===== src/rtl/exp_align_sched_if.sv =====
// exp_align_sched_if -- operand/result bundle for the exponent alignment scheduler.
//   master : producer/consumer side (drives mode, operands, in_valid, out_ready)
//   slave  : the scheduler (drives in_ready, out_valid, max/dif results, err_mode)
interface exp_align_sched_if;
    logic [1:0] mode;
    logic       in_valid;
    logic       in_ready;
    logic [7:0] e_bf;
    logic [7:0] c_bf;
    logic [3:0] exp1, exp2, exp3, exp4, exp5, exp6;
    logic [3:0] c_fp;
    logic       out_valid;
    logic       out_ready;
    logic [7:0] max_bf;
    logic [3:0] max_fp;
    logic [7:0] dif_bfe;
    logic [7:0] dif_bfc;
    logic [3:0] dif1, dif2, dif3, dif4, dif5, dif6;
    logic [3:0] difc;
    logic       err_mode;

    modport master (
        output mode, in_valid, e_bf, c_bf, exp1, exp2, exp3, exp4, exp5, exp6,
               c_fp, out_ready,
        input  in_ready, out_valid, max_bf, max_fp, dif_bfe, dif_bfc,
               dif1, dif2, dif3, dif4, dif5, dif6, difc, err_mode
    );

    modport slave (
        input  mode, in_valid, e_bf, c_bf, exp1, exp2, exp3, exp4, exp5, exp6,
               c_fp, out_ready,
        output in_ready, out_valid, max_bf, max_fp, dif_bfe, dif_bfc,
               dif1, dif2, dif3, dif4, dif5, dif6, difc, err_mode
    );
endinterface


===== src/rtl/exp_align_sched.sv =====
// exp_align_sched -- finds the maximum exponent of a BF16 or FP operand bundle
// by scanning one operand per cycle, then produces each operand's alignment
// shift (max - exponent) in a single cycle and holds the result until taken.
//   clk  : clock, rising edge
//   rst  : synchronous active-high reset
//   bus  : exp_align_sched_if.slave -- mode/operands/in_valid/in_ready on the
//          input side, max/dif results/err_mode/out_valid/out_ready on output.
// Modes: 00 BF16 (e_bf, c_bf), 01 FP 3-product (exp1..exp3, c_fp),
//        11 FP 6-product (exp1..exp6, c_fp), 10 illegal (err_mode result).
module exp_align_sched (
    input  logic                  clk,
    input  logic                  rst,
    exp_align_sched_if.slave      bus
);
    typedef enum logic [1:0] {IDLE, SCAN, DIFF, HOLD} state_t;

    state_t     state_reg, state_next;

    logic [1:0] mode_reg;
    logic [7:0] e_bf_reg, c_bf_reg;
    logic [3:0] fp_reg [6];
    logic [3:0] c_fp_reg;
    logic [7:0] max_reg;
    logic [2:0] cnt_reg;

    logic       out_valid_reg, err_mode_reg;
    logic [7:0] max_bf_reg, dif_bfe_reg, dif_bfc_reg;
    logic [3:0] max_fp_reg, difc_reg;
    logic [3:0] dif_reg [6];

    logic       accept;
    logic [2:0] scan_last;
    logic [7:0] scan_op;
    logic       is_bf, is_fp;
    logic [5:0] fp_use;
    logic [3:0] fp_dif [6];

    assign accept = bus.in_valid && (state_reg == IDLE);
    assign is_bf  = (mode_reg == 2'b00);
    // Modes 01 and 11 are the FP modes; 10 is excluded so it yields zeros.
    assign is_fp  = mode_reg[0];

    // Index of the final operand in the scan order (N-1).
    always_comb begin
        scan_last = 3'd1;
        case (mode_reg)
            2'b01:   scan_last = 3'd3;
            2'b11:   scan_last = 3'd6;
            default: scan_last = 3'd1;
        endcase
    end

    // Operand compared against the running max on this SCAN cycle.
    always_comb begin
        scan_op = 8'd0;
        case (mode_reg)
            2'b00:   scan_op = (cnt_reg == 3'd0) ? e_bf_reg : c_bf_reg;
            2'b01:   scan_op = (cnt_reg == 3'd3) ? {4'd0, c_fp_reg}
                                                 : {4'd0, fp_reg[cnt_reg]};
            2'b11:   scan_op = (cnt_reg == 3'd6) ? {4'd0, c_fp_reg}
                                                 : {4'd0, fp_reg[cnt_reg]};
            default: scan_op = 8'd0;
        endcase
    end

    // Per-product shifts; products beyond the active mode's count read as 0.
    // The running max dominates every scanned operand, so no underflow.
    genvar gi;
    generate
        for (gi = 0; gi < 6; gi++) begin : g_fp_dif
            localparam bit IN_FP3 = (gi < 3);
            assign fp_use[gi] = (mode_reg == 2'b11) || (IN_FP3 && (mode_reg == 2'b01));
            assign fp_dif[gi] = fp_use[gi] ? (max_reg[3:0] - fp_reg[gi]) : 4'd0;
        end
    endgenerate

    always_ff @(posedge clk) begin
        if (rst) state_reg <= IDLE;
        else     state_reg <= state_next;
    end

    always_comb begin
        state_next = state_reg;
        case (state_reg)
            // Illegal mode bypasses SCAN; the DIFF pass loads all-zero results.
            IDLE: if (accept) state_next = (bus.mode == 2'b10) ? DIFF : SCAN;
            SCAN: if (cnt_reg == scan_last) state_next = DIFF;
            DIFF: state_next = HOLD;
            HOLD: if (bus.out_ready) state_next = IDLE;
            default: state_next = IDLE;
        endcase
    end

    always_ff @(posedge clk) begin
        if (rst) begin
            mode_reg      <= 2'b00;
            e_bf_reg      <= 8'd0;
            c_bf_reg      <= 8'd0;
            c_fp_reg      <= 4'd0;
            max_reg       <= 8'd0;
            cnt_reg       <= 3'd0;
            out_valid_reg <= 1'b0;
            err_mode_reg  <= 1'b0;
            max_bf_reg    <= 8'd0;
            max_fp_reg    <= 4'd0;
            dif_bfe_reg   <= 8'd0;
            dif_bfc_reg   <= 8'd0;
            difc_reg      <= 4'd0;
            for (int i = 0; i < 6; i++) begin
                fp_reg[i]  <= 4'd0;
                dif_reg[i] <= 4'd0;
            end
        end else begin
            case (state_reg)
                IDLE: if (accept) begin
                    mode_reg    <= bus.mode;
                    e_bf_reg    <= bus.e_bf;
                    c_bf_reg    <= bus.c_bf;
                    fp_reg[0]   <= bus.exp1;
                    fp_reg[1]   <= bus.exp2;
                    fp_reg[2]   <= bus.exp3;
                    fp_reg[3]   <= bus.exp4;
                    fp_reg[4]   <= bus.exp5;
                    fp_reg[5]   <= bus.exp6;
                    c_fp_reg    <= bus.c_fp;
                    max_reg     <= 8'd0;
                    cnt_reg     <= 3'd0;
                    max_bf_reg  <= 8'd0;
                    max_fp_reg  <= 4'd0;
                    dif_bfe_reg <= 8'd0;
                    dif_bfc_reg <= 8'd0;
                    difc_reg    <= 4'd0;
                    for (int i = 0; i < 6; i++) dif_reg[i] <= 4'd0;
                end
                SCAN: begin
                    if (scan_op > max_reg) max_reg <= scan_op;
                    cnt_reg <= cnt_reg + 3'd1;
                end
                DIFF: begin
                    out_valid_reg <= 1'b1;
                    err_mode_reg  <= (mode_reg == 2'b10);
                    max_bf_reg    <= is_bf ? max_reg : 8'd0;
                    dif_bfe_reg   <= is_bf ? (max_reg - e_bf_reg) : 8'd0;
                    dif_bfc_reg   <= is_bf ? (max_reg - c_bf_reg) : 8'd0;
                    max_fp_reg    <= is_fp ? max_reg[3:0] : 4'd0;
                    difc_reg      <= is_fp ? (max_reg[3:0] - c_fp_reg) : 4'd0;
                    for (int i = 0; i < 6; i++) dif_reg[i] <= fp_dif[i];
                end
                HOLD: if (bus.out_ready) begin
                    out_valid_reg <= 1'b0;
                    err_mode_reg  <= 1'b0;
                end
                default: ;
            endcase
        end
    end

    assign bus.in_ready  = (state_reg == IDLE);
    assign bus.out_valid = out_valid_reg;
    assign bus.err_mode  = err_mode_reg;
    assign bus.max_bf    = max_bf_reg;
    assign bus.max_fp    = max_fp_reg;
    assign bus.dif_bfe   = dif_bfe_reg;
    assign bus.dif_bfc   = dif_bfc_reg;
    assign bus.dif1      = dif_reg[0];
    assign bus.dif2      = dif_reg[1];
    assign bus.dif3      = dif_reg[2];
    assign bus.dif4      = dif_reg[3];
    assign bus.dif5      = dif_reg[4];
    assign bus.dif6      = dif_reg[5];
    assign bus.difc      = difc_reg;
endmodule


===== src/flat_wrapper.sv =====
// flat-port wrapper written by rule: the top's interface ports become plain ports
module exp_align_sched_flat 
  (clk, rst, bus_mode, bus_in_valid, bus_e_bf, bus_c_bf, bus_exp1, bus_exp2, bus_exp3, bus_exp4, bus_exp5, bus_exp6, bus_c_fp, bus_out_ready, bus_in_ready, bus_out_valid, bus_max_bf, bus_max_fp, bus_dif_bfe, bus_dif_bfc, bus_dif1, bus_dif2, bus_dif3, bus_dif4, bus_dif5, bus_dif6, bus_difc, bus_err_mode);
  exp_align_sched_if bus_i ();
  input  logic clk;
  input  logic rst;
  input wire logic [$bits(bus_i.mode)-1:0] bus_mode;
  input wire logic [$bits(bus_i.in_valid)-1:0] bus_in_valid;
  input wire logic [$bits(bus_i.e_bf)-1:0] bus_e_bf;
  input wire logic [$bits(bus_i.c_bf)-1:0] bus_c_bf;
  input wire logic [$bits(bus_i.exp1)-1:0] bus_exp1;
  input wire logic [$bits(bus_i.exp2)-1:0] bus_exp2;
  input wire logic [$bits(bus_i.exp3)-1:0] bus_exp3;
  input wire logic [$bits(bus_i.exp4)-1:0] bus_exp4;
  input wire logic [$bits(bus_i.exp5)-1:0] bus_exp5;
  input wire logic [$bits(bus_i.exp6)-1:0] bus_exp6;
  input wire logic [$bits(bus_i.c_fp)-1:0] bus_c_fp;
  input wire logic [$bits(bus_i.out_ready)-1:0] bus_out_ready;
  output wire logic [$bits(bus_i.in_ready)-1:0] bus_in_ready;
  output wire logic [$bits(bus_i.out_valid)-1:0] bus_out_valid;
  output wire logic [$bits(bus_i.max_bf)-1:0] bus_max_bf;
  output wire logic [$bits(bus_i.max_fp)-1:0] bus_max_fp;
  output wire logic [$bits(bus_i.dif_bfe)-1:0] bus_dif_bfe;
  output wire logic [$bits(bus_i.dif_bfc)-1:0] bus_dif_bfc;
  output wire logic [$bits(bus_i.dif1)-1:0] bus_dif1;
  output wire logic [$bits(bus_i.dif2)-1:0] bus_dif2;
  output wire logic [$bits(bus_i.dif3)-1:0] bus_dif3;
  output wire logic [$bits(bus_i.dif4)-1:0] bus_dif4;
  output wire logic [$bits(bus_i.dif5)-1:0] bus_dif5;
  output wire logic [$bits(bus_i.dif6)-1:0] bus_dif6;
  output wire logic [$bits(bus_i.difc)-1:0] bus_difc;
  output wire logic [$bits(bus_i.err_mode)-1:0] bus_err_mode;
  assign bus_i.mode = bus_mode;
  assign bus_i.in_valid = bus_in_valid;
  assign bus_i.e_bf = bus_e_bf;
  assign bus_i.c_bf = bus_c_bf;
  assign bus_i.exp1 = bus_exp1;
  assign bus_i.exp2 = bus_exp2;
  assign bus_i.exp3 = bus_exp3;
  assign bus_i.exp4 = bus_exp4;
  assign bus_i.exp5 = bus_exp5;
  assign bus_i.exp6 = bus_exp6;
  assign bus_i.c_fp = bus_c_fp;
  assign bus_i.out_ready = bus_out_ready;
  assign bus_in_ready = bus_i.in_ready;
  assign bus_out_valid = bus_i.out_valid;
  assign bus_max_bf = bus_i.max_bf;
  assign bus_max_fp = bus_i.max_fp;
  assign bus_dif_bfe = bus_i.dif_bfe;
  assign bus_dif_bfc = bus_i.dif_bfc;
  assign bus_dif1 = bus_i.dif1;
  assign bus_dif2 = bus_i.dif2;
  assign bus_dif3 = bus_i.dif3;
  assign bus_dif4 = bus_i.dif4;
  assign bus_dif5 = bus_i.dif5;
  assign bus_dif6 = bus_i.dif6;
  assign bus_difc = bus_i.difc;
  assign bus_err_mode = bus_i.err_mode;
  exp_align_sched u_core (.clk(clk), .rst(rst), .bus(bus_i));
endmodule

===== config.mk =====
export PLATFORM = ihp-sg13g2
export DESIGN_NAME = exp_align_sched_flat
export DESIGN_NICKNAME = d
export VERILOG_FILES = /design/src/rtl/exp_align_sched_if.sv /design/src/rtl/exp_align_sched.sv /design/src/flat_wrapper.sv
export SDC_FILE = /design/constraint.sdc
export NUM_CORES = 1
export LEC_CHECK = 0
export BUFFER_PORTS_ARGS = -buffer_cell sg13g2_buf_4
export CAP_MARGIN = 20
export CORE_MARGIN = 22
export CORE_UTILIZATION = 60
export CTS_CLUSTER_DIAMETER = 60
export CTS_CLUSTER_SIZE = 4
export DETAILED_ROUTE_END_ITERATION = 10
export GPL_TIMING_DRIVEN = 0
export HOLD_SLACK_MARGIN = 0.08
export PLACE_DENSITY = 0.83
export REMOVE_ABC_BUFFERS = 1
export SETUP_SLACK_MARGIN = 0.3
export SYNTH_ARGS = -nofsm -noshare
export SYNTH_HDL_FRONTEND = slang
export SYNTH_SLANG_ARGS = --single-unit
export TNS_END_PERCENT = 30

===== constraint.sdc =====
create_clock -name clk -period 2.5 [get_ports clk]
set_input_delay 0 -clock clk [delete_from_list [all_inputs] [get_ports clk]]
set_output_delay 0 -clock clk [all_outputs]
set_load 0.02 [all_outputs]

== After elaboration in Yosys (flattened, before gate mapping) ==
Memory sizes are Yosys's and may differ from the RTL's. A register that Yosys moved wholly into a read port is not among the register bits.
Index checks and enable logic that the tools add are counted.

* Add/subtract/negate cells: 10
* $lt $le $gt $ge: 1
* Equality and inequality tests: 14
* Muxes and demuxes: 64
* Bitwise gates (word level): 18
* Reductions and logical operators: 14

{| class="wikitable"
|+ Operators by type and width
! cell !! count
|-
| two-way mux 4 bit || 29
|-
| one-hot mux 8 bit (2 select lines) || 4
|-
| two-way mux 8 bit || 6
|-
| subtractor 4 bit || 7
|-
| one-hot mux 8 bit (3 select lines) || 1
|-
| bitwise OR 1 bit || 18
|-
| one-hot mux 4 bit (2 select lines) || 2
|-
| subtractor 8 bit || 2
|-
| one-hot mux 3 bit (2 select lines) || 2
|-
| equality test 2 bit, second input constant || 5
|-
| two-way mux 1 bit || 10
|-
| two-way mux 3 bit || 3
|-
| greater-than comparator 8 bit || 1
|-
| two-way mux 2 bit || 4
|-
| one-hot mux 2 bit (4 select lines) || 1
|-
| AND reduction 2 bit || 4
|-
| != test 2 x 1 -> 1 bit, second input constant || 3
|-
| AND reduction 3 bit || 2
|-
| nonzero test 2 bit || 3
|-
| equality test 2 x 1 -> 1 bit, second input constant || 2
|-
| zero test 2 bit || 2
|-
| one-hot mux 1 bit (2 select lines) || 2
|-
| adder 3 x 1 -> 3 bit, second input constant || 1
|-
| equality test 3 x 2 -> 1 bit, second input constant || 1
|-
| 6 further kinds || 6
|}

* Register bits: 69
* RAM bits: 48
* Output and inout bits: 59
* Word-level logic and storage cells: 137
* Memories kept: 2

{| class="wikitable"
|+ Memory list
! name !! depth !! bits a word !! read ports !! clocked after memory_dff !! write ports !! RTL line !! source
|-
| u_core.dif_reg || 6 || 4 || 6 || 0 || 6 || exp_align_sched.sv:29 || <nowiki>logic [3:0] dif_reg [6];</nowiki>
|-
| u_core.fp_reg || 6 || 4 || 7 || 1 || 6 || exp_align_sched.sv:21 || <nowiki>logic [3:0] fp_reg [6];</nowiki>
|}

== Logic depth before layout (Yosys ltp) ==
Gate-level depths: netlist (run 1).

* Word-level depth: 8
* Mapped depth: 11
* Depth with buffers taken out: 8

== Worst setup path before layout (run 1) ==
Ideal clock, no wire load.

* Kind: register to register
* Start point: reg u_core.cnt_reg[0]
* End point: reg u_core.max_reg[2]
* Arrival: 1505 ps
* Slack: 873 ps
* Cell stages (with the launch flop): 12
* Buffers on the path: 3
* Cell sequence: dfrbpq_1 > buf_16 > nor3_2 > buf_8 > mux2_1 > nand2_1 > nand4_1 > o21ai_1 > o21ai_1 > a221oi_1 > buf_4 > mux2_1

* Longest elaborated chain between the ends: 6
* Elaborated cells between the ends (all ways): 12
* Classes of those cells: order compare (1); eq/ne (3); mux (6); reduce/logical (2)

{| class="wikitable"
|+ RTL lines
! element !! RTL line !! source
|-
| start: declaration || exp_align_sched.sv:24 || <nowiki>logic [2:0] cnt_reg;</nowiki>
|-
| start signal: assignment || exp_align_sched.sv:137 || <nowiki>cnt_reg <= cnt_reg + 3'd1;</nowiki>
|-
| equality test 3 bit (tied with other cells) || exp_align_sched.sv:60 || <nowiki>2'b11: scan_op = (cnt_reg == 3'd6) ? {4'd0, c_fp_reg}</nowiki>
|-
| two-way mux 4 bit (tied with other cells) || exp_align_sched.sv:60 ||
|-
| one-hot mux 8 bit (3 select lines) (*) || exp_align_sched.sv:56 || <nowiki>case (mode_reg)</nowiki>
|-
| greater-than comparator 8 bit || exp_align_sched.sv:136 || <nowiki>if (scan_op > max_reg) max_reg <= scan_op;</nowiki>
|-
| != test 2 x 1 -> 1 bit (no source line) || n/a ||
|-
| AND reduction 3 bit (no source line) || n/a ||
|-
| end signal: assignment || exp_align_sched.sv:136 ||
|-
| end: declaration || exp_align_sched.sv:23 || <nowiki>logic [7:0] max_reg;</nowiki>
|}

Mark *: on every way between the ends. The rest lies on a longest branch, timed or not. The select of a mux whose other input is x is not followed.
A chain may end at the register's enable or synchronous reset.

==> results of run 1 <==
synth_stat cells:
| cell | n |
|---|---|
| mux4_1 | 4 |
| nand2b_1 | 11 |
| nand3_1 | 11 |
| and2_2 | 1 |
| buf_2 | 2 |
| nor2b_1 | 27 |
| inv_2 | 3 |
| a21o_1 | 2 |
| a221oi_1 | 7 |
| buf_4 | 5 |
| nor2b_2 | 2 |
| nor3_1 | 5 |
| buf_1 | 39 |
| or3_1 | 1 |
| buf_16 | 3 |
| nand2_1 | 85 |
| nor4_1 | 1 |
| nor2_1 | 48 |
| a22oi_1 | 66 |
| nor2_2 | 1 |
| o21ai_1 | 68 |
| nor3_2 | 1 |
| dfrbpq_1 | 120 |
| inv_4 | 1 |
| tiehi | 1 |
| and2_1 | 11 |
| xnor2_1 | 49 |
| or2_1 | 9 |
| or4_1 | 1 |
| xor2_1 | 26 |
| a21oi_1 | 33 |
| mux2_1 | 17 |
| and3_1 | 1 |
| mux2_2 | 1 |
| buf_8 | 8 |
| nand3b_1 | 10 |
| nand2_2 | 1 |
| nand4_1 | 8 |
| inv_1 | 69 |
routing by layer:
layer   global-route usage  share of wire  up-vias
Metal1                   -              -     3202
Metal4              0.0131          0.092        9
Metal2               0.335           0.50     3233
Metal3               0.181           0.41      473
Metal5                   0         0.0017        -
what timing repair did:
action / CTS / global route
setup endpoints to repair: 14 / 21
setup buffers: 2 / 2
cloned: 0 / 0
pin swaps: 2 / 2
hold endpoints to repair: 59 / 0
hold buffers: 51 / 0
resized for setup: 4 / 6
stage by stage:
step           power [W]  cell area [um^2]
5_1_grt          0.00639             16900
6_report         0.00624             16900
4_1_cts          0.00615             16900
3_5_place_dp     0.00342             14500
3_3_place_gp     0.00336             14000
2_1_floorplan    0.00319             12500
power breakdown:
part / internal (W) / switching (W)
clock network: 0.00190 / 0.000815
logic: 0.000333 / 0.000394
registers: 0.00272 / 0.0000734
worst paths after layout:
check                                      startpoint                     to  slack, ns  depth (start not counted)
worst max register to register    u_core.state_reg[0]   u_core.dif_reg[0][7]       0.35                         11
worst max-delay path              u_core.state_reg[0]   u_core.dif_reg[0][7]       0.35                         11
worst min-delay path                      bus_c_bf[6]     u_core.c_bf_reg[6]       0.20                          4
worst min register to register  u_core.bus.dif_bfe[2]  u_core.bus.dif_bfe[2]       0.28                          2
layout make-up:
class                           count  area [um^2]  area share
Clock inverter                      8         43.5     0.00257
Clock buffer                       49         1500      0.0889
Sequential cell                   120         5880       0.347
Multi-Input combinational cell    508         5310       0.314
Inverter                           73          408      0.0241
Tie cell                          120          871      0.0515
Timing Repair Buffer              224         2900       0.172
logic make-up after synthesis:
logic type	after synthesis
buffers and inverters	130
XOR/XNOR	75
AND/OR/NAND/NOR	235
multiplexers	22
flip-flops	120
AO/OA/AOI/OAI	176
other	1
worst max-delay path, cell delays in order, from the launching register on:
cell and delay [ns]:
dfrbpq_1 0.21, buf_1 0.19, nor2_1 0.14, a21oi_1 0.12
buf_1 0.18, buf_2 0.20, and2_1 0.13, buf_1 0.20
buf_1 0.24, buf_1 0.23, nand2_1 0.10, o21ai_1 0.06
==> impl_metrics.py, run 1 <==
metrics = {
    "drt": {
        "num_vias": 6917,
        "totalWireLength_mm": 32.9,
        "routedLengthmetal2_mm": 16.4,
        "drtPass1Iterations": 5,
        "route.metal4.wl_mm": 3.02,
        "metal3_length_mm": 13.4,
        "ant_nets": 0,
        "drt_iter0_markers": 516,
        "drc": 0,
        "vias_per_cell": 6.28,
        "wl_per_cell_um": 29.9,
    },
    "final_layout": {
        "final_cells": 1102,
        "antenna_cells": 0,
        "nNetsFinal": 1146,
        "drive_above_1_share": 0.163,
        "final_util": 0.846,
        "final_cell_mix": "dfrbpq_1 (120), tiehi (120), buf_4 (110)",
        "area_growth_pct": 37.5,
        "fill_cells": 655,
    },
    "logic_synthesis": {
        "synth_comb_area_leader": "simple AND/OR/NAND/NOR gates",
        "synth-compound-area-share": 0.143,
        "synth_area_leaders": "dfrbpq_1 (48%), a22oi_1 (5.8%), xnor2_1 (5.8%)",
        "yosys.area_share.simple": 0.161,
        "synthesis.area_um2": 12300,
        "syn-mean-instance-area_um2": 16.2,
        "yosys_warnings": 4,
        "synthCells": 759,
        "ys_ff_latch": 120,
        "post-synth-top-area-fraction": 0.478,
        "yosysSeqAreaShare": 0.478,
        "yosys.area_share.xor_xnor": 0.0885,
        "synth.distinct_cells": 39,
        "synth.largest_area_cell": "dfrbpq_1",
        "synthMuxAreaShare": 0.0391,
    },
    "sta": {
        "hold_violations": 0,
        "fin_crit_ns": 2.15,
        "drv_fanout": 1,
        "clock.fmax_ghz": 0.464,
        "slew_violations": 0,
        "max_slew.worst_pin.slew_ns": 0.358,
        "setup_viol": 0,
        "setup_tns_ns": 0,
        "holdWs_ns": 0.196,
        "period_share": 0.862,
        "fin_ws_ns": 0.346,
        "rsz0062_at_grt": "true",
        "max_slew_margin": 0.857,
        "finClkSkew_ns": 0.00730,
    },
    "floorplanning": {
        "io_pins": 109,
        "row_count": 37,
        "tap_cells": 0,
        "start_util": 0.615,
        "core-area_um2": 20000,
        "die_x_um": 187,
        "die_area_um2": 35000,
        "fp.dieH_um": 187,
    },
    "clock_network": {
        "cts_tree": "done",
        "clkTransAtPathRegs_ns": 0.02,
        "numCtsBuffers": 49,
        "clk_latency_ns": 0.37,
        "clock-sinks": 120,
        "cts-root-buf": "buf_8",
        "cts_buffer_depth": 3,
        "htree_levels": 5,
    },
    "critical_path": {
        "critPathLaunchType": "flop",
        "worstPathRequired_ns": 2.72,
        "critPathKind": "reg2reg",
        "cp.arrival_ns": 2.37,
        "worst-path-max-fanout": 8,
        "cp-end-kind": "flop",
    },
    "run": {
        "maxCapViolCount": 0,
    },
    "global_route": {
        "grt_overflow_total": 0,
        "grt_pass1_wl_mm": 49.6,
        "grt_pass1_vias": 6707,
        "antenna_found_initial": 0,
        "track_usage": 0.127,
        "grt_max_degree": 17,
    },
    "power": {
        "p_per_area_nw_per_um2": 369,
        "vdd_drop_max_v": 0.00347,
        "leakage_nw": 356,
    },
    "placed_design": {
        "portBuffers": 108,
        "place.gp.congestion": 0.522,
        "pre_cts_ws_ns": -0.0776,
        "placed_cells": 990,
        "dpl.hpwl_mm": 21.8,
    },
    "outcome": {
        "violations": "fanout limit",
        "status": "complete, but fails checks",
    },
    "worst_hold_path": {
        "hp-class": "in2reg",
    },
}
Note: power is estimated with default switching activity, not from simulation.
==> run 2, diff against run 1 <==
--- a/config.mk
+++ b/config.mk
@@ -7,14 +7,16 @@
 export LEC_CHECK = 0
 export BUFFER_PORTS_ARGS = -buffer_cell sg13g2_buf_4
 export CAP_MARGIN = 20
+export CELL_PAD_IN_SITES_DETAIL_PLACEMENT = 0
+export CELL_PAD_IN_SITES_GLOBAL_PLACEMENT = 1
 export CORE_MARGIN = 22
-export CORE_UTILIZATION = 60
+export CORE_UTILIZATION = 50
 export CTS_CLUSTER_DIAMETER = 60
 export CTS_CLUSTER_SIZE = 4
 export DETAILED_ROUTE_END_ITERATION = 10
 export GPL_TIMING_DRIVEN = 0
 export HOLD_SLACK_MARGIN = 0.08
-export PLACE_DENSITY = 0.83
+export PLACE_DENSITY = 0.86
 export REMOVE_ABC_BUFFERS = 1
 export SETUP_SLACK_MARGIN = 0.3
 export SYNTH_ARGS = -nofsm -noshare
==> run 2 against run 1 <==
Effect of this change: the flow still finishes with violations (fanout limit); clock skew rose by 0.00076 ns; cell count fell by 0.18%; final area fell by 0.12%; global-route usage fell by 3.2 points; sequential share of layout area barely moved; sequential cell count did not move; setup slack improved by 0.032 ns; first-iteration DRC count fell by 33%; fmax rose by 1.5%; clock power fell by 2%; largest cell class unchanged.
==> impl_metrics.py, run 2 (synthesized netlist as in run 1, its figures left out) <==
metrics = {
    "outcome": {
        "status": "complete, but fails checks",
        "violations": "fanout limit",
    },
    "drt": {
        "drc": 0,
        "drtPass1Iterations": 4,
        "totalWireLength_mm": 28.6,
        "drt_iter0_markers": 348,
        "ant_nets": 0,
        "vias_per_cell": 5.60,
        "num_vias": 6165,
        "route.metal4.wl_mm": 1.49,
        "routedLengthmetal2_mm": 14.9,
        "metal3_length_mm": 12.2,
        "wl_per_cell_um": 26.0,
    },
    "final_layout": {
        "fill_cells": 1155,
        "drive_above_1_share": 0.161,
        "multi_input_area_um2": 5310,
        "antenna_cells": 0,
        "seqCellArea_um2": 5880,
        "final_cell_mix": "dfrbpq_1 (120), tiehi (120), buf_4 (109)",
        "nNetsFinal": 1144,
        "area_growth_pct": 37.4,
        "final_cells": 1100,
    },
    "floorplanning": {
        "tap_cells": 0,
        "row_count": 41,
        "fp.dieH_um": 201,
        "core-area_um2": 24300,
        "start_util": 0.507,
        "die_area_um2": 40300,
        "die_x_um": 201,
        "io_pins": 109,
    },
    "critical_path": {
        "critPathLaunchType": "flop",
        "cp.arrival_ns": 2.35,
        "worst-path-max-fanout": 8,
        "critPathKind": "reg2reg",
        "worstPathRequired_ns": 2.73,
        "cp-end-kind": "flop",
        "rr_worst_depth": 13,
        "reg2reg_to": "u_core.bus.dif_bfe[6]",
        "regToRegSetupSlack_ns": 0.38,
        "cp-startpoint": "u_core.max_reg[1]",
        "r2r-start": "u_core.max_reg[1]",
    },
    "worst_hold_path": {
        "min-delay-start": "bus_e_bf[6]",
        "hold_path_depth": 4,
        "hold_end": "u_core.e_bf_reg[6]",
        "hp-class": "in2reg",
    },
    "global_route": {
        "grt_max_degree": 17,
        "antenna_found_initial": 0,
        "grt_overflow_total": 0,
        "grt_pass1_wl_mm": 43.4,
        "grt_pass1_vias": 6383,
        "track_usage": 0.0958,
    },
    "sta": {
        "clock.fmax_ghz": 0.471,
        "setup_viol": 0,
        "max_slew.worst_pin.slew_ns": 0.421,
        "hold_violations": 0,
        "slew_violations": 0,
        "finClkSkew_ns": 0.00806,
        "period_share": 0.849,
        "drv_fanout": 1,
        "fin_crit_ns": 2.12,
        "max_slew_margin": 0.832,
        "holdWs_ns": 0.187,
        "rsz0062_at_grt": "true",
        "fin_ws_ns": 0.378,
    },
    "placed_design": {
        "placed_cells": 989,
        "portBuffers": 108,
        "pre_cts_ws_ns": -0.0106,
        "place.gp.congestion": 0.524,
        "dpl.hpwl_mm": 22.0,
    },
    "run": {
        "maxCapViolCount": 0,
    },
    "power": {
        "p_sw_w": 0.00119,
        "p_per_area_nw_per_um2": 364,
        "p_seq_frac": 0.453,
        "leakage_nw": 589,
        "vdd_drop_max_v": 0.00709,
        "power_frac_comb": 0.113,
        "power_frac_clock": 0.434,
        "switching_share": 0.194,
        "internal-power_w": 0.00495,
    },
    "clock_network": {
        "cts-root-buf": "buf_8",
        "numCtsBuffers": 49,
        "clkTransAtPathRegs_ns": 0.02,
        "cts_tree": "done",
        "htree_levels": 5,
        "clock-sinks": 120,
        "cts_buffer_depth": 3,
        "clk_latency_ns": 0.37,
    },
}
run 2: cell types whose count changed in the layout (fill, tap and decap cells not counted):
cell	previous run	this run
buf_8	33	34
buf_2	10	7
buf_4	110	109
dlygate4sd3_1	51	50
buf_1	53	55
run 2: power groups by stage:
stage | clock network, W | logic [W] | registers [W]
after global placement | 0 | 0.000560 | 0.00281
after CTS | 0.00268 | 0.000680 | 0.00278
final | 0.00267 | 0.000696 | 0.00279
after floorplan | 0 | 0.000393 | 0.00280
after global routing | 0.00279 | 0.000757 | 0.00279
after detailed placement | 0 | 0.000620 | 0.00280
run 2: cell type report:
type / count / area share
clock buffers: 49 / 0.0890
clock inverters: 8 / 0.00258
inverters: 73 / 0.0242
multi-input cells: 508 / 0.314
flip-flops and latches: 120 / 0.348
tie cells: 120 / 0.0515
repair buffers: 222 / 0.171
run 2: worst max path at each step:
stage	to	cells past startpoint
floorplan	u_core.bus.dif_bfe[7]	5
global placement	u_core.bus.dif_bfe[7]	5
detailed placement	u_core.max_reg[5]	8
CTS	u_core.bus.dif_bfe[6]	11
global route	u_core.bus.dif_bfe[6]	13
finish	u_core.bus.dif_bfe[6]	13
run 2: worst max-delay path, stage by stage, from the launching register on:
cell and delay, ns:
dfrbpq_1 0.28, buf_4 0.21, buf_2 0.17, inv_2 0.08
buf_1 0.19, o21ai_1 0.10, a22oi_1 0.12, buf_8 0.11
o21ai_1 0.04, nand4_1 0.22, o21ai_1 0.14, buf_2 0.13
xnor2_1 0.09, o21ai_1 0.11
run 2: layer usage:
metal,part of all wire,track usage
Metal2,0.52,0.242
Metal5,0,0
Metal3,0.43,0.145
Metal4,0.052,0.00807
run 2: stage by stage:
stage,power (W),TNS [ns],utilization,area (um^2)
2_1_floorplan,0.00319,-0.00596,-,12500
5_1_grt,0.00634,0,0.697,16900
3_5_place_dp,0.00342,-0.0460,0.597,14500
3_3_place_gp,0.00337,-55.93,0.579,14000
4_1_cts,0.00615,0,0.695,16800
6_report,0.00615,0,0.697,16900
run 2: timing repair:
item                       in CTS  in global routing
setup endpoints to repair      18                 26
hold buffers                   50                  0
setup buffers                   2                  2
hold endpoints to repair       63                  0
resized for setup               0                  7
pin swaps                       1                  3
==> run 3, diff against run 2 <==
--- a/config.mk
+++ b/config.mk
@@ -10,13 +10,13 @@
 export CELL_PAD_IN_SITES_DETAIL_PLACEMENT = 0
 export CELL_PAD_IN_SITES_GLOBAL_PLACEMENT = 1
 export CORE_MARGIN = 22
-export CORE_UTILIZATION = 50
+export CORE_UTILIZATION = 46
 export CTS_CLUSTER_DIAMETER = 60
 export CTS_CLUSTER_SIZE = 4
 export DETAILED_ROUTE_END_ITERATION = 10
 export GPL_TIMING_DRIVEN = 0
 export HOLD_SLACK_MARGIN = 0.08
-export PLACE_DENSITY = 0.86
+export PLACE_DENSITY = 0.8
 export REMOVE_ABC_BUFFERS = 1
 export SETUP_SLACK_MARGIN = 0.3
 export SYNTH_ARGS = -nofsm -noshare
==> constraint.sdc (replaced) <==
create_clock -name clk -period 1.97 [get_ports clk]
set_input_delay 0 -clock clk [delete_from_list [all_inputs] [get_ports clk]]
set_output_delay 0 -clock clk [all_outputs]
set_load 0.02 [all_outputs]
==> run 3 against run 2 <==
Effect of this change: the flow still finishes with violations (fanout limit); combinational power rose by 37%; register-to-register slack got worse by 0.25 ns; clock-buffer cell count did not move; clock power rose by 27%; fmax rose by 15%.
==> impl_metrics.py, run 3 (synthesized netlist as in run 1, its figures left out) <==
metrics = {
    "outcome": {
        "status": "complete, but fails checks",
        "violations": "fanout limit",
    },
    "drt": {
        "routedLengthmetal2_mm": 14.5,
        "drtPass1Iterations": 4,
        "num_vias": 6053,
        "vias_per_cell": 5.35,
        "metal3_length_mm": 12.9,
        "drt_iter0_markers": 205,
        "ant_nets": 0,
        "route.metal4.wl_um": 539,
        "drc": 0,
        "totalWireLength_mm": 27.9,
        "wl_per_cell_um": 24.7,
    },
    "sta": {
        "rsz0062_at_grt": "true",
        "holdWs_ns": 0.189,
        "fin_crit_ns": 1.84,
        "max_slew.worst_pin.slew_ns": 0.419,
        "max_slew_margin": 0.833,
        "setup_viol": 0,
        "slew_violations": 0,
        "hold_violations": 0,
        "clock.fmax_ghz": 0.542,
        "finClkSkew_ns": 0.00665,
        "period_share": 0.936,
        "drv_fanout": 1,
    },
    "worst_hold_path": {
        "hp-class": "in2reg",
        "hold_path_depth": 4,
        "hold_end": "u_core.c_bf_reg[3]",
        "min-delay-start": "bus_c_bf[3]",
    },
    "power": {
        "p_per_area_nw_per_um2": 451,
        "power_frac_clock": 0.430,
        "leakage_nw": 705,
        "power_frac_comb": 0.121,
        "vdd_drop_max_v": 0.0140,
        "switching_share": 0.194,
        "power_w": 0.00788,
        "p_seq_frac": 0.449,
        "p_sw_w": 0.00153,
        "internal-power_w": 0.00635,
    },
    "global_route": {
        "grt_pass1_wl_mm": 42.8,
        "grt_max_degree": 17,
        "antenna_found_initial": 0,
        "grt_pass1_vias": 6422,
        "grt_overflow_total": 0,
        "track_usage": 0.0882,
    },
    "critical_path": {
        "critPathKind": "reg2reg",
        "crit_slowest_cell": "mux4_1",
        "worst-path-max-fanout": 4,
        "rr_worst_depth": 10,
        "max_stage_delay_ns": 0.26,
        "cp.arrival_ns": 2.10,
        "reg2reg_to": "u_core.max_reg[2]",
        "path_cells": "mux4_1, a22oi_1, nand3b_1, nand4_1, o21ai_1, buf_1, o21ai_1, a221oi_1, buf_2, mux2_1",
        "cp-end-kind": "flop",
        "worstPathRequired_ns": 2.22,
        "critPathLaunchType": "flop",
        "regToRegSetupSlack_ns": 0.13,
        "cpMostUsedCell": "o21ai_1",
    },
    "placed_design": {
        "portBuffers": 108,
        "dpl.hpwl_mm": 21.0,
        "place.gp.congestion": 0.509,
    },
    "final_layout": {
        "final_cell_mix": "buf_4 (121), tiehi (120), dfrbpq_1 (112)",
        "area_growth_pct": 42.0,
        "nNetsFinal": 1176,
        "final_common_cell": "buf_4",
        "drive_above_1_share": 0.190,
        "antenna_cells": 0,
    },
    "floorplanning": {
        "fp.dieH_um": 208,
        "row_count": 43,
        "io_pins": 109,
        "die_x_um": 208,
        "tap_cells": 0,
        "core-area_um2": 26500,
        "start_util": 0.464,
        "die_area_um2": 43100,
    },
    "clock_network": {
        "clk_latency_ns": 0.37,
        "htree_levels": 5,
        "cts-root-buf": "buf_8",
        "clkTransAtPathRegs_ns": 0.03,
        "numCtsBuffers": 49,
        "clock-sinks": 120,
        "cts_buffer_depth": 3,
        "cts_tree": "done",
    },
    "run": {
        "maxCapViolCount": 0,
    },
}
==> run 3: cell count changes in the layout (fill, tap and decap cells not counted), moves of 3 or more <==
cell,delta
buf_1,+3
buf_2,+3
buf_4,+12
buf_8,+11
dfrbpq_1,-8
dfrbpq_2,+8
dlygate4sd3_1,+3
==> run 3: stage by stage <==
step                      area (um^2)  utilization  setup TNS, ns  instances  worst slack, ns
after floorplan                 12500            -         -24.69        821           -0.536
after global placement          14000        0.529        -127.40        929            -1.84
after detailed placement        14500        0.545          -7.77        988           -0.477
after CTS                       17200        0.650              0       1118            0.237
after global routing            17500        0.658              0       1132           0.0263
final                           17500        0.658              0       1132            0.126
==> run 3: worst max-delay path by stage <==
stage / slack, ns / to / startpoint / cells past startpoint
2_1_floorplan: -0.54 / u_core.bus.dif_bfe[7] / u_core.state_reg[0] / 5
3_3_place_gp: -1.84 / u_core.bus.dif_bfe[7] / u_core.state_reg[0] / 5
3_5_place_dp: -0.48 / u_core.max_reg[1] / u_core.max_reg[1] / 8
4_1_cts: 0.24 / u_core.max_reg[1] / flop / 9
5_1_grt: 0.03 / u_core.max_reg[2] / u_core.cnt_reg[1] / 11
6_report: 0.13 / u_core.max_reg[2] / flop / 10
==> run 3: final cells by class <==
cell class / instances / area (um^2)
Clock buffer: 49 / 1500
Clock inverter: 8 / 43.5
Fill cell: 1330 / 9060
Inverter: 73 / 410
Multi-Input combinational cell: 508 / 5330
Sequential cell: 120 / 5890
Tie cell: 120 / 871
Timing Repair Buffer: 254 / 3420
==> run 3: worst max-delay path, delay by kind of cell, from the launching register on <==
family	cells	cell delay, ns
buffers and inverters	2	0.27
multiplexers	2	0.44
AO/OA/AOI/OAI	4	0.50
AND/OR/NAND/NOR	2	0.29
flip-flops	1	0.23
==> run 3: what timing repair did <==
| item | 4_1_cts | 5_1_grt |
|---|---|---|
| pin swaps | 14 | 12 |
| setup buffers | 20 | 14 |
| hold endpoints to repair | 68 | 0 |
| endpoints found under the setup margin | 63 | 37 |
| hold buffers | 53 | 0 |
| resized for setup | 55 | 17 |
==> run 3: power by group through the flow <==
| stage | registers (W) | clock network [W] | logic (W) |
|---|---|---|---|
| 3_3_place_gp | 0.00358 | 0 | 0.000718 |
| 4_1_cts | 0.00354 | 0.00341 | 0.000927 |
| 2_1_floorplan | 0.00355 | 0 | 0.000498 |
| 3_5_place_dp | 0.00356 | 0 | 0.000777 |
| 5_1_grt | 0.00355 | 0.00354 | 0.00104 |
| 6_report | 0.00354 | 0.00339 | 0.000951 |
==> run 3: layer usage <==
| layer | part of all wire | GRT usage | vias to the layer above |
|---|---|---|---|
| Metal1 | - | - | 3266 |
| Metal2 | 0.52 | 0.210 | 2709 |
| Metal3 | 0.46 | 0.149 | 78 |
| Metal4 | 0.019 | 0 | 0 |
| Metal5 | 0 | 0 | - |
